--- src/rtl/field_arbiter.sv ---
// field_arbiter: message-locked round-robin arbiter driving one registered field bus.
// Define FIELD_ARB_TIMEOUT_EN to release a lock whose owner stalls for timeout_cycles.
module field_arbiter #(
    parameter int num_decoders     = 4,
    parameter int beat_width       = 64,
    parameter int max_message_size = 10,
    parameter int messageID_size   = 21,
    parameter int timeout_cycles   = 16,
    localparam int IDX_W = $clog2(max_message_size),
    localparam int W     = 2 + messageID_size + IDX_W + beat_width,
    localparam int SRC_W = $clog2(num_decoders)
) (
    input  logic                           clk,
    input  logic                           rst,
    input  logic [num_decoders-1:0][W-1:0] in_fields,
    output logic [num_decoders-1:0]        in_ready,
    output logic [W-1:0]                   out_field,
    output logic [SRC_W-1:0]               out_src,
    input  logic                           out_ready,
    output logic                           seq_err,
    output logic                           ovf_err,
    output logic                           timeout_err,
    output logic [15:0]                    msg_count
);

    localparam logic [0:0] IDLE   = 1'b0;
    localparam logic [0:0] LOCKED = 1'b1;

    localparam int unsigned    ND    = num_decoders;
    localparam logic [SRC_W:0] ND_W  = (SRC_W+1)'(num_decoders);
    localparam logic [IDX_W:0] MAX_W = (IDX_W+1)'(max_message_size);

    logic [0:0]              state;
    logic [SRC_W-1:0]        grant;
    logic [SRC_W-1:0]        rr_ptr;
    logic [IDX_W:0]          exp_idx;

    logic [num_decoders-1:0] req;
    logic [W-1:0]            sel_field;
    logic                    sel_req;
    logic                    sel_last;
    logic [IDX_W-1:0]        sel_idx;
    logic [IDX_W:0]          next_idx;
    logic                    out_free;
    logic                    accept;
    logic                    found;
    logic [SRC_W-1:0]        pick;
    logic [SRC_W:0]          cand;

    always_comb begin
        req = '0;
        for (int unsigned i = 0; i < ND; i++) begin
            req[i] = in_fields[i][W-1];
        end
    end

    assign sel_field = in_fields[grant];
    assign sel_req   = sel_field[W-1];
    assign sel_last  = sel_field[W-2];
    assign sel_idx   = sel_field[beat_width +: IDX_W];
    assign next_idx  = {1'b0, sel_idx} + (IDX_W+1)'(1);
    assign out_free  = !out_field[W-1] || out_ready;
    assign accept    = (state == LOCKED) && sel_req && out_free;

    always_comb begin
        in_ready = '0;
        if (state == LOCKED) begin
            in_ready[grant] = out_free;
        end
    end

    // First requester at or after rr_ptr, wrapping modulo num_decoders.
    always_comb begin
        found = 1'b0;
        pick  = '0;
        cand  = '0;
        for (int unsigned i = 0; i < ND; i++) begin
            cand = {1'b0, rr_ptr} + (SRC_W+1)'(i);
            if (cand >= ND_W) begin
                cand = cand - ND_W;
            end
            if (!found && req[cand[SRC_W-1:0]]) begin
                found = 1'b1;
                pick  = cand[SRC_W-1:0];
            end
        end
    end

`ifdef FIELD_ARB_TIMEOUT_EN
    localparam int STALL_W = $clog2(timeout_cycles + 1);

    logic [STALL_W-1:0] stall_cnt;
    logic               stall_hit;

    assign stall_hit = (state == LOCKED) && !sel_req &&
                       (stall_cnt == STALL_W'(timeout_cycles - 1));
`else
    assign timeout_err = 1'b0;
`endif

    always_ff @(posedge clk) begin
        if (rst) begin
            state     <= IDLE;
            grant     <= '0;
            rr_ptr    <= '0;
            exp_idx   <= '0;
            out_field <= '0;
            out_src   <= '0;
            seq_err   <= 1'b0;
            ovf_err   <= 1'b0;
            msg_count <= '0;
`ifdef FIELD_ARB_TIMEOUT_EN
            stall_cnt   <= '0;
            timeout_err <= 1'b0;
`endif
        end else begin
            seq_err <= 1'b0;
            ovf_err <= 1'b0;
`ifdef FIELD_ARB_TIMEOUT_EN
            timeout_err <= 1'b0;
            if (state != LOCKED || accept || stall_hit) begin
                stall_cnt <= '0;
            end else if (!sel_req) begin
                stall_cnt <= stall_cnt + 1'b1;
            end
`endif
            if (accept) begin
                out_field <= sel_field;
                out_src   <= grant;
                seq_err   <= ({1'b0, sel_idx} != exp_idx);
                exp_idx   <= next_idx;
            end else if (out_ready) begin
                out_field[W-1] <= 1'b0;
            end

            case (state)
                IDLE: begin
                    if (found) begin
                        grant   <= pick;
                        rr_ptr  <= (pick == SRC_W'(num_decoders - 1)) ? '0 : pick + 1'b1;
                        exp_idx <= '0;
                        state   <= LOCKED;
                    end
                end
                LOCKED: begin
                    if (accept) begin
                        if (sel_last) begin
                            msg_count <= msg_count + 16'd1;
                            state     <= IDLE;
                        end else if (next_idx >= MAX_W) begin
                            ovf_err <= 1'b1;
                            state   <= IDLE;
                        end
                    end
`ifdef FIELD_ARB_TIMEOUT_EN
                    else if (stall_hit) begin
                        timeout_err <= 1'b1;
                        state       <= IDLE;
                    end
`endif
                end
                default: state <= IDLE;
            endcase
        end
    end

endmodule

--- config.mk ---
export PLATFORM = ihp-sg13g2
export DESIGN_NAME = field_arbiter
export DESIGN_NICKNAME = d
export VERILOG_FILES = /design/src/rtl/field_arbiter.sv
export SDC_FILE = /design/constraint.sdc
export NUM_CORES = 1
export LEC_CHECK = 0
export BUFFER_PORTS_ARGS = -buffer_cell sg13g2_buf_2
export CAP_MARGIN = 20
export CORE_ASPECT_RATIO = 0.6
export CORE_MARGIN = 18
export CORE_UTILIZATION = 43
export DETAILED_ROUTE_END_ITERATION = 8
export PLACE_DENSITY = 0.77
export SKIP_CTS_REPAIR_TIMING = 1
export SLEW_MARGIN = 10
export SYNTH_ARGS = -nofsm -noshare
export SYNTH_HDL_FRONTEND = slang
export SYNTH_SLANG_ARGS = --single-unit
--- constraint.sdc ---
create_clock -name clk -period 1.79 [get_ports clk]
set_clock_uncertainty 0.1 [all_clocks]
set_input_delay 0.0895 -clock clk [delete_from_list [all_inputs] [get_ports clk]]
set_output_delay 0.0895 -clock clk [all_outputs]
set_load 0.005 [all_outputs]
==> Word level (Yosys, flattened, before mapping) <==
Cells that the tools add are included.
{ "totals": {"register_bits": 121, "word_cells": 89, "out_inout_bits": 116} }
{ "op_classes": {"n_bitwise": 3, "n_eq_ne": 2, "n_lt_le_gt_ge": 11, "add_sub_neg": 10, "mux": 37, "reduce_logical": 16} }
{ "ops": {"columns": ["op", "n"], "rows": [
  ["binary-select mux 91 bit (select 2 bit)", 1],
  ["two-way mux 91 bit", 1],
  ["two-way mux 2 bit", 9],
  ["adder 16 x 1 -> 16 bit, second input constant", 1],
  ["two-way mux 1 bit", 16],
  ["less-than comparator 2 x 3 -> 1 bit, second input constant", 5],
  ["two-way mux 5 bit", 3],
  ["greater-or-equal comparator 3 bit, second input constant", 3],
  ["binary-select mux 1 bit (select 2 bit)", 4],
  ["subtractor 2 x 1 -> 2 bit, second input constant", 4],
  ["adder 2 x 2 -> 3 bit, second input constant", 2],
  ["logical AND 1 bit", 6],
  ["adder 4 x 1 -> 5 bit, second input constant", 1],
  ["greater-or-equal comparator 5 x 4 -> 1 bit, second input constant", 1],
  ["inequality test 4 x 5 -> 1 bit", 1],
  ["bitwise AND 4 bit", 1],
  ["zero test 1 bit", 4],
  ["two-way mux 4 bit", 1],
  ["OR reduction 4 bit", 1],
  ["adder 2 x 1 -> 3 bit, second input constant", 1],
  ["greater-or-equal comparator 2 x 3 -> 1 bit, second input constant", 1],
  ["AND reduction 3 bit", 1],
  ["adder 2 x 1 -> 2 bit, second input constant", 1],
  ["demux 1 bit (select 2 bit)", 1],
  ["8 further kinds", 9]
]} }

==> Logic depth before layout (Yosys ltp) <==
Gate-level depths: netlist of the first run.
{ "depth": {"word_depth": 16, "ltp_mapped": 9, "depth_no_buf": 5} }

==> Least setup slack after synthesis of the first run <==
Ideal clock, no wire load.
{ "synth_path": {"path_kind": "flip-flop to flip-flop", "from": "register grant[1]", "to": "register msg_count[15]", "slack_ns": 0.536, "setup_time_ns": 0.124, "required_ns": 1.566, "path_stages_with_launch": 8, "arrival_time_ns": 1.030, "path_buffers": 2, "cell_sequence": "dfrbpq_1 buf_16 mux4_1 and2_1 buf_2 nand3_1 or3_1 a21oi_2"} }
{ "synth_between": {"elab_chain_cells": 5} }
{ "synth_rtl": {"columns": ["element", "line", "text"], "rows": [
  ["start, declared", "34", "logic [SRC_W-1:0] grant;"],
  ["start signal, assigned", "139", "grant <= pick;"],
  ["binary-select mux 91 bit (select 2 bit) (*)", "57", "assign sel_field = in_fields[grant];"],
  ["two-way mux 91 bit (not written as such) (*)", "57", null],
  ["logical AND 1 bit (2 in a row)", "63", "assign accept = (state == LOCKED) && sel_req && out_free;"],
  ["AND reduction 3 bit (no line) (*)", null, null],
  ["end signal, assigned", "148", "msg_count <= msg_count + 16'd1;"],
  ["end, declared", "23", "output logic [15:0] msg_count"]
]} }
Mark *: on every way between the ends. The rest lies on a longest branch, timed or not. The select of a mux whose other input is x is not followed.
A chain may end at the register's enable or synchronous reset.

==> Final worst setup path of the first run <==
{ "layout_path": {"from": "register grant[1]", "to": "register out_field[56]"} }
{ "layout_between": {"elab_chain_cells": 4} }
{ "layout_rtl": {"columns": ["element", "line", "text"], "rows": [
  ["binary-select mux 91 bit (select 2 bit) (*)", "57", null],
  ["two-way mux 91 bit (not written as such) (*)", "57", null],
  ["logical AND 1 bit (2 in a row)", "63", null],
  ["end signal, assigned", "128", "out_field <= sel_field;"],
  ["end, declared", "17", "output logic [W-1:0] out_field,"]
]} }
Marks and branches as above.

==> results of run 1 <==
power groups by stage:
stage	sequential [W]	combinational, W	clock (W)
2_1_floorplan	0.00399	0.000926	0
3_3_place_gp	0.00400	0.00147	0
3_5_place_dp	0.00400	0.00150	0
4_1_cts	0.00398	0.00150	0.00379
5_1_grt	0.00399	0.00201	0.00396
6_report	0.00398	0.00190	0.00380
Yosys cell counts, drive strengths merged:
master,number
nand2,194
dfrbpq,121
a21oi,103
mux4,91
buf,67
nor2,26
xnor2,14
nor3,11
nand3,10
inv,9
xor2,8
nor4,7
o21ai,7
nand2b,5
nand4,5
and2,3
or3,3
a221oi,1
and3,1
and4,1
mux2,1
nand3b,1
nor2b,1
tiehi,1
tielo,1
tightest hold or removal path, cell delays in order:
cell     delay [ps]
buf_2            60
mux4_1          170
nand2_1          40
a21oi_1          50
how the worst max path moves through the flow:
stage | start | endpoint | slack [ps]
after floorplan | grant[1] | msg_count[15] | 540
after global placement | grant[0] | out_field[53] | 250
after detailed placement | grant[0] | out_field[48] | 200
after CTS | grant[0] | out_field[52] | 170
after global routing | grant[1] | out_field[56] | -50
final | grant[1] | out_field[56] | 10
state kept, by name (all words and copies together) (netlist names):
name,flops
ovf_err,1
grant,2
out_field,91
msg_count,16
seq_err,1
state,1
rr_ptr,2
exp_idx,5
out_src,2
cells in the final DEF (no fill, tap or decap), types with 5 or more instances in the layout:
master         netlist  routed
a21oi_1            102     102
buf_1               26      92
buf_16               1      16
buf_2               26     490
buf_8                3      33
dfrbpq_1           121     121
dlygate4sd3_1        0     204
inv_1                9      16
mux4_1              91      91
nand2_1            193     193
nand2b_1             5       5
nand3_1             10      10
nand4_1              5       5
nor2_1              25      25
nor3_1              11      11
nor4_1               6       6
o21ai_1              7       7
tiehi                1     121
xnor2_1             14      14
xor2_1               8       8
through the flow:
step / util (%) / setup slack (ps) / setup TNS [ps] / instances
2_1_floorplan: - / 536 / 0 / 812
3_3_place_gp: 60.6 / 245 / 0 / 1329
3_5_place_dp: 60.6 / 203 / 0 / 1329
4_1_cts: 65.6 / 170 / 0 / 1385
5_1_grt: 76.2 / -47.1 / -95.3 / 1589
6_report: 76.2 / 10.2 / 0 / 1589
logic make-up (layout without fill, tap and decap cells):
| family | Yosys count | after routing | synth area share [%] |
|---|---|---|---|
| simple gates | 268 | 268 | 15.4 |
| other cells | 2 | 122 | 0.107 |
| mux | 92 | 92 | 25.6 |
| flops | 121 | 121 | 43.5 |
| buf+inv | 76 | 853 | 5.51 |
| xor+xnor | 22 | 22 | 2.35 |
| compound gates | 111 | 111 | 7.48 |
layer usage:
layer / global-route usage [%] / vias to the layer above / wire [microns]
Metal1: - / 4345 / -
Metal2: 29.2 / 4569 / 29200
Metal3: 19.1 / 651 / 21500
Metal4: 0.0184 / 20 / 5200
Metal5: 0 / - / 293
final cells by class:
| type | count | area share [%] |
|---|---|---|
| clock inverters | 7 | 0.160 |
| multi-input cells | 493 | 29.1 |
| tie cells | 122 | 3.72 |
| clock buffers | 49 | 6.32 |
| inverters | 9 | 0.206 |
| repair buffers | 788 | 35.6 |
| flip-flops and latches | 121 | 24.9 |
==> run_results.csv, run 1 <==
group,metric,value,unit
power,comb_power_share,19.6,%
critical_path,worstPathRequired,1930,ps
power,p_per_area,407,nW/um^2
clock_network,root_buffer,"buf_8",
place,io_buffer_count,481,
critical_path,crit_path_end_kind,"register",
worst_hold_path,hold_end,"out_field[30]",
yosys,ys_seq_area_share,43.5,%
detailed_routing,dr.pass1.iters,5,
yosys,ys_warn_count,1,
power,p_seq_share,41.1,%
flow_run,drv_cap,0,
finish,diodes,0,
yosys,netlist_top_cells_area,"dfrbpq_1 44%, mux4_1 25%, nand2_1 10%",
finish,design_area,23800,sq um
finish,drive_gt1_share,34.4,%
detailed_routing,drt_iter0_drc,756,
global_route,grt_max_degree,17,
critical_path,path_max_fanout,7,
finish,multi_input_area,6920,sq um
yosys,synth_area_per_cell,19.7,sq um
critical_path,crit_family,"buffers and inverters",
clock_network,clock-sinks,121,
critical_path,r2r_end,"out_field[56]",
floorplan,core-area,31200,sq um
sta,fanout_violations,1,
clock_network,clockBufferDepth,3,
critical_path,worstSetupPathDepth,7,
floorplan,fp.dieArea,46200,sq um
critical_path,rr_startpoint,"grant[1]",
critical_path,critPathKind,"register to register",
yosys,synth_area_leader_cell,"dfrbpq_1",
global_route,grt_first_pass_wirelength,63.1,mm
critical_path,path_cells,"buf_2, buf_1, buf_1, mux4_1, dlygate4sd3_1, nand2_1, a21oi_1",
power,p_sw,0.00200,W
yosys,ys_ff_latch,121,
yosys,synth_cell_types,34,
yosys,syn_area,13600,sq um
floorplan,die_x,266,microns
sta,drv_slew,0,
power,p_int,0.00768,W
worst_hold_path,hold_depth,4,
power,leakagePower,718,nW
power,swShare,20.7,%
run_status,failed_checks,"hold timing, fanout limit",
finish,fin_nets,1951,
floorplan,start_util,43.6,%
finish,fillers,1160,
sta,hold_ws,-1.94,ps
detailed_routing,via_per_inst,6.03,
finish,layout.area.seq,5930,sq um
sta,max-slew-margin-rel,86.2,%
clock_network,clk_pin_slew,30,ps
worst_hold_path,hold_path_class,"input pin to register",
global_route,gr-total-overflow,0,
power,p_total,0.00969,W
critical_path,path_buf_inv,4,
global_route,track_usage,11.8,%
sta,setup_viol,0,
place,placed_cell_area,18900,sq um
sta,tightestPinTransition,345,ps
floorplan,die_h,174,microns
detailed_routing,detail_route.drc_violations,0,
power,clkPwrFrac,39.3,%
sta,timing_hold_violations_final,2,
clock_network,h-tree-depth,5,
critical_path,worst_ep_arrival_time,1920,ps
sta,fmax,0.562,GHz
global_route,antenna_found_initial,0,
critical_path,reg2regPathDepth,7,
floorplan,ioPinCount,483,
critical_path,cpPeakStageDelay,400,ps
yosys,synthCells,692,
detailed_routing,vias,9585,
detailed_routing,wl,56.2,mm
critical_path,crit_top_cell,"buf_1",
critical_path,crit_path_start_kind,"register",
detailed_routing,ant_nets,0,
run_status,outcome,"finished with violations",
power,ir_drop,0.0146,V
sta,fin_crit_sh,99.4,%
floorplan,n_tap_cell,0,
finish,area_growth,74.8,%
clock_network,cts_buffers,49,
critical_path,slowest_stage,"dlygate4sd3_1",
critical_path,ff2ff_setup_slack,10,ps
clock_network,cts_tree,"done",
place,routabilityCongestion,0.622,
sta,fin_crit,1780,ps
detailed_routing,route.detailed.wl_per_inst,35.4,microns
worst_hold_path,hp-start,"in_fields[30]",
global_route,first_global_vias,8238,
floorplan,rows,36,
yosys,synth_top_area_share,43.5,%
clock_network,clock_latency,360,ps
place,hpwl,37.2,mm
Power figures use the tool's default switching activity.
==> run 2, diff against run 1 <==
--- a/config.mk
+++ b/config.mk
@@ -7,11 +7,10 @@
 export LEC_CHECK = 0
 export BUFFER_PORTS_ARGS = -buffer_cell sg13g2_buf_2
 export CAP_MARGIN = 20
-export CORE_ASPECT_RATIO = 0.6
 export CORE_MARGIN = 18
 export CORE_UTILIZATION = 43
 export DETAILED_ROUTE_END_ITERATION = 8
-export PLACE_DENSITY = 0.77
+export PLACE_DENSITY = 0.82
 export SKIP_CTS_REPAIR_TIMING = 1
 export SLEW_MARGIN = 10
 export SYNTH_ARGS = -nofsm -noshare
==> run 2 against run 1 <==
  * The flow finishes with violations (hold timing, fanout limit, setup timing)
  * Critical path depth shrank 1
  * Global-route usage is essentially flat
  * Sequential power is essentially flat
  * Non-clock buffer count shrank 56
  * Worst hold slack is essentially flat
  * Register-to-register slack lost 40 ps
  * Highest routed layer unchanged
  * Combinational power shrank 3%
  * Design area shrank 3.6%
  * First-iteration DRC count shrank 7.5%
  * Core utilization shrank 1.9 points
  * Power shrank 1.2%
==> run_results.csv, run 2 (synthesis gave the netlist of run 1 again) <==
group,metric,value,unit
place,io_buffer_count,481,
finish,layout.area.seq,5930,sq um
sta,fin_crit_sh,102,%
place,post-place-ws,210,ps
place,hpwl,36.3,mm
floorplan,core-area,30900,sq um
critical_path,worst_ep_arrival_time,1960,ps
global_route,metal2_usage,28.9,%
finish,largest_registers,"out_field: 91 flops, msg_count: 16 flops, exp_idx: 5 flops",
finish,final_common_cell,"buf_2",
finish,diodes,0,
global_route,first_global_vias,7989,
critical_path,crit_path_end_kind,"register",
finish,fillers,1165,
sta,fanout_violations,1,
floorplan,fp.dieArea,45800,sq um
global_route,grt_first_pass_wirelength,60.5,mm
sta,setup_viol,3,
global_route,antenna_found_initial,0,
run_status,failed_checks,"hold timing, fanout limit, setup timing",
global_route,track_usage,11.8,%
clock_network,cts_tree,"done",
global_route,grt_util_metal3,19.1,%
power,p_total,0.00957,W
clock_network,clockBufferDepth,3,
clock_network,clk_pin_slew,30,ps
power,swShare,20.1,%
finish,layout_common_cells,"500 x buf_2, 193 x nand2_1, 149 x dlygate4sd3_1, 121 x dfrbpq_1, 121 x tiehi",
detailed_routing,vias,9145,
finish,multi_input_area,6920,sq um
floorplan,rows,46,
sta,hold_ws,-1.83,ps
sta,drv_slew,0,
sta,max-slew-margin-rel,85.4,%
global_route,grt_max_degree,17,
floorplan,n_tap_cell,0,
critical_path,path_max_fanout,8,
floorplan,die_h,214,microns
sta,timing_hold_violations_final,1,
clock_network,h-tree-depth,5,
power,clkPwrFrac,39.0,%
floorplan,start_util,44.1,%
finish,finalNonFillerCells,1533,
clock_network,root_buffer,"buf_8",
sta,layout_setup_ws,-32.9,ps
place,routabilityCongestion,0.646,
place,dp_cells,1328,
power,p_sw,0.00193,W
power,p_per_area,417,nW/um^2
clock_network,clock-sinks,121,
clock_network,cts_buffers,49,
finish,top_register,"out_field",
global_route,top_usage_layer,"Metal2",
global_route,gr-total-overflow,0,
critical_path,worstPathRequired,1920,ps
finish,largest_reg_flops,91,
sta,fin_crit,1820,ps
worst_hold_path,hold_path_class,"input pin to register",
detailed_routing,dr.pass1.iters,5,
detailed_routing,drt_iter0_drc,699,
global_route,grtUsagemetal4,0.329,%
sta,tightestPinTransition,365,ps
critical_path,crit_path_start_kind,"register",
finish,fin_nets,1895,
floorplan,ioPinCount,483,
finish,final_util,74.3,%
flow_run,drv_cap,0,
sta,fmax,0.549,GHz
detailed_routing,detail_route.drc_violations,0,
power,p_int,0.00764,W
power,comb_power_share,19.4,%
floorplan,die_x,214,microns
clock_network,clock_latency,370,ps
finish,area_growth,68.6,%
detailed_routing,route.detailed.wl_per_inst,34.8,microns
power,ir_drop,0.00568,V
run_status,outcome,"finished with violations",
detailed_routing,via_per_inst,5.97,
finish,drive_gt1_share,36.4,%
power,leakagePower,738,nW
detailed_routing,ant_nets,0,
critical_path,critPathKind,"register to register",
detailed_routing,wl,53.4,mm
power,p_seq_share,41.6,%
run 2: metrics by stage:
stage,area [sq um],TNS (ps)
after detailed placement,19000,0
after global placement,19000,0
after CTS,20500,0
after global routing,23000,-367
final,23000,-54.6
after floorplan,14500,0
run 2: worst paths after layout:
| check | from | end | slack (ps) | cells after the start |
|---|---|---|---|---|
| max | grant[0] | out_field[24] | -30 | 6 |
| min | in_fields[49] | out_field[49] | -2 | 4 |
| max reg2reg | grant[0] | out_field[24] | -30 | 6 |
| min reg2reg | out_field[79] | out_field[79] | 200 | 2 |
run 2: layer usage:
layer | vias to the layer above | routed length (microns)
Metal5 | - | 21
Metal4 | 2 | 3970
Metal3 | 557 | 23100
Metal2 | 4345 | 26300
Metal1 | 4241 | -
run 2: layout make-up:
type,instances,share of cell area (%)
Sequential cell,121,25.8
Clock inverter,7,0.166
Multi-Input combinational cell,493,30.2
Timing Repair Buffer,732,33.2
Clock buffer,49,6.55
Tie cell,122,3.86
Inverter,9,0.213
run 2: critical path, cell delays in order (launching register included):
cell and delay, ps:
dfrbpq_1 240, buf_2 200, buf_1 290, mux4_1 310
dlygate4sd3_1 410, nand2_1 60, a21oi_1 70
run 2: power by group through the flow:
stage	Clock [W]	Combinational (W)	Sequential, W
6_report	0.00374	0.00185	0.00398
2_1_floorplan	0	0.000926	0.00399
3_5_place_dp	0	0.00151	0.00400
5_1_grt	0.00390	0.00195	0.00399
4_1_cts	0.00374	0.00151	0.00398
3_3_place_gp	0	0.00147	0.00400
==> run 3, diff against run 2 <==
==> constraint.sdc (replaced) <==
create_clock -name clk -period 2.15 [get_ports clk]
set_clock_uncertainty 0.1 [all_clocks]
set_input_delay 0.1075 -clock clk [delete_from_list [all_inputs] [get_ports clk]]
set_output_delay 0.1075 -clock clk [all_outputs]
set_load 0.005 [all_outputs]
==> run 3 against run 2 <==
  * The flow finishes with violations (fanout limit)
  * Clock-buffer cell count is the same
  * Critical path type unchanged
  * Sequential power fell by 17%
  * First-iteration DRC count decreased by 0.86%
  * Power fell by 18%
  * Sequential share of layout area is 1.5 points higher
  * Setup slack improved by 89 ps
  * Core utilization fell by 4.2 points
  * Via count decreased by 7.4%
==> run_results.csv, run 3 (synthesis gave the netlist of run 1 again) <==
group,metric,value,unit
run_status,outcome,"finished with violations",
run_status,failed_checks,"fanout limit",
global_route,antenna_found_initial,0,
critical_path,crit_path_end_kind,"register",
detailed_routing,top_layer,"Metal5",
detailed_routing,route.detailed.wl_per_inst,34.8,microns
critical_path,worstPathRequired,2290,ps
critical_path,worst_ep_arrival_time,2230,ps
sta,fin_crit_sh,97.4,%
critical_path,crit_path_start_kind,"register",
worst_hold_path,hp-start,"in_fields[181]",
place,dp_cells,1315,
critical_path,critPathKind,"register to register",
place,io_buffer_count,481,
floorplan,die_h,214,microns
detailed_routing,vias,8464,
critical_path,r2r_end,"out_field[56]",
sta,drv_slew,0,
worst_hold_path,hold_end,"rr_ptr[0]",
finish,drive_gt1_share,38.2,%
power,p_per_area,362,nW/um^2
sta,max-slew-margin-rel,85.1,%
clock_network,clock_latency,360,ps
finish,area_growth,59.2,%
detailed_routing,via_per_inst,5.85,
finish,multi_input_area,6920,sq um
power,ir_drop,0.0141,V
finish,fin_nets,1810,
global_route,gr-total-overflow,0,
finish,diodes,0,
power,p_total,0.00783,W
finish,finalNonFillerCells,1448,
clock_network,clk_pin_slew,20,ps
detailed_routing,metal4_length,4.49,mm
finish,layout_common_cells,"495 x buf_2, 193 x nand2_1, 121 x dfrbpq_1, 121 x tiehi, 102 x a21oi_1",
sta,timing_hold_violations_final,0,
flow_run,drv_cap,0,
finish,layout.area.seq,5930,sq um
global_route,grt_first_pass_wirelength,59.9,mm
worst_hold_path,hold_path_class,"input pin to register",
critical_path,path_max_fanout,8,
sta,fanout_violations,1,
clock_network,root_buffer,"buf_8",
finish,top_register,"out_field",
floorplan,die_x,214,microns
detailed_routing,wl,50.3,mm
finish,largest_reg_flops,91,
critical_path,ff2ff_setup_slack,60,ps
floorplan,rows,46,
critical_path,rr_startpoint,"grant[0]",
worst_hold_path,hold_depth,4,
sta,tightestPinTransition,375,ps
detailed_routing,ant_nets,0,
finish,final_common_cell,"buf_2",
power,leakagePower,769,nW
floorplan,core-area,30900,sq um
detailed_routing,detail_route.drc_violations,0,
floorplan,ioPinCount,483,
sta,hold_ws,0.575,ps
finish,fillers,1353,
detailed_routing,drt_iter0_drc,693,
global_route,grt_max_degree,17,
sta,fmax,0.478,GHz
place,hpwl,35.7,mm
finish,largest_registers,"out_field: 91 flops, msg_count: 16 flops, exp_idx: 5 flops",
global_route,first_global_vias,7934,
clock_network,cts_tree,"done",
clock_network,clockBufferDepth,3,
sta,setup_viol,0,
detailed_routing,wl_metal3,21.3,mm
global_route,track_usage,11.6,%
detailed_routing,drt-metal2-wl,24.5,mm
detailed_routing,dr.pass1.iters,4,
clock_network,h-tree-depth,5,
floorplan,fp.dieArea,45800,sq um
critical_path,reg2regPathDepth,8,
place,routabilityCongestion,0.634,
clock_network,clock-sinks,121,
sta,fin_crit,2090,ps
clock_network,cts_buffers,49,
floorplan,start_util,44.1,%
floorplan,n_tap_cell,0,
[run 3: cell count changes in the layout (fill, tap and decap cells not counted)]
cell / previous run / this run
buf_2: 500 / 495
buf_1: 79 / 71
buf_4: 1 / 2
dlygate4sd3_1: 149 / 77
buf_8: 36 / 35
[run 3: layout make-up]
class,instances,area share [%]
clock inverter,7,0.176
clock buffer,49,6.94
tie,122,4.09
timing repair buffer,647,29.3
inverter,9,0.226
sequential,121,27.4
multi-input combinational,493,31.9
[run 3: how the worst max path moves through the flow]
stage                  start             to  slack [ps]
finish              grant[0]  out_field[56]          60
global route        grant[0]  out_field[56]         -20
CTS                 grant[0]  out_field[42]         370
detailed placement  grant[0]  out_field[42]         370
global placement    grant[0]  out_field[42]         440
floorplan           grant[1]  msg_count[15]         900
[run 3: power breakdown]
| part | switching [W] | internal (W) |
|---|---|---|
| Combinational | 0.000614 | 0.000812 |
| Sequential | 0.0000586 | 0.00325 |
| Clock | 0.000886 | 0.00221 |
[run 3: critical path: stages, from the launching register on]
cell and delay (ps):
dfrbpq_1 300, buf_2 210, buf_2 210, buf_4 190, buf_2 180, mux4_1 250, dlygate4sd3_1 380, nand2_1 60
a21oi_1 80
[run 3: through the flow]
step           setup WS (ps)  setup TNS [ps]  instance area [sq um]  util [%]
2_1_floorplan            896               0                  14500         -
3_3_place_gp             444               0                  18800      61.0
3_5_place_dp             372               0                  18900      61.1
4_1_cts                  370               0                  20400      66.1
5_1_grt                -23.3           -23.3                  21700      70.2
6_report                56.2               0                  21700      70.2
[run 3: layer usage]
layer | track usage, % | vias to the layer above
Metal2 | 28.7 | 3949
Metal4 | 0.0290 | 9
Metal5 | 0 | -
Metal3 | 18.9 | 445
Metal1 | - | 4061
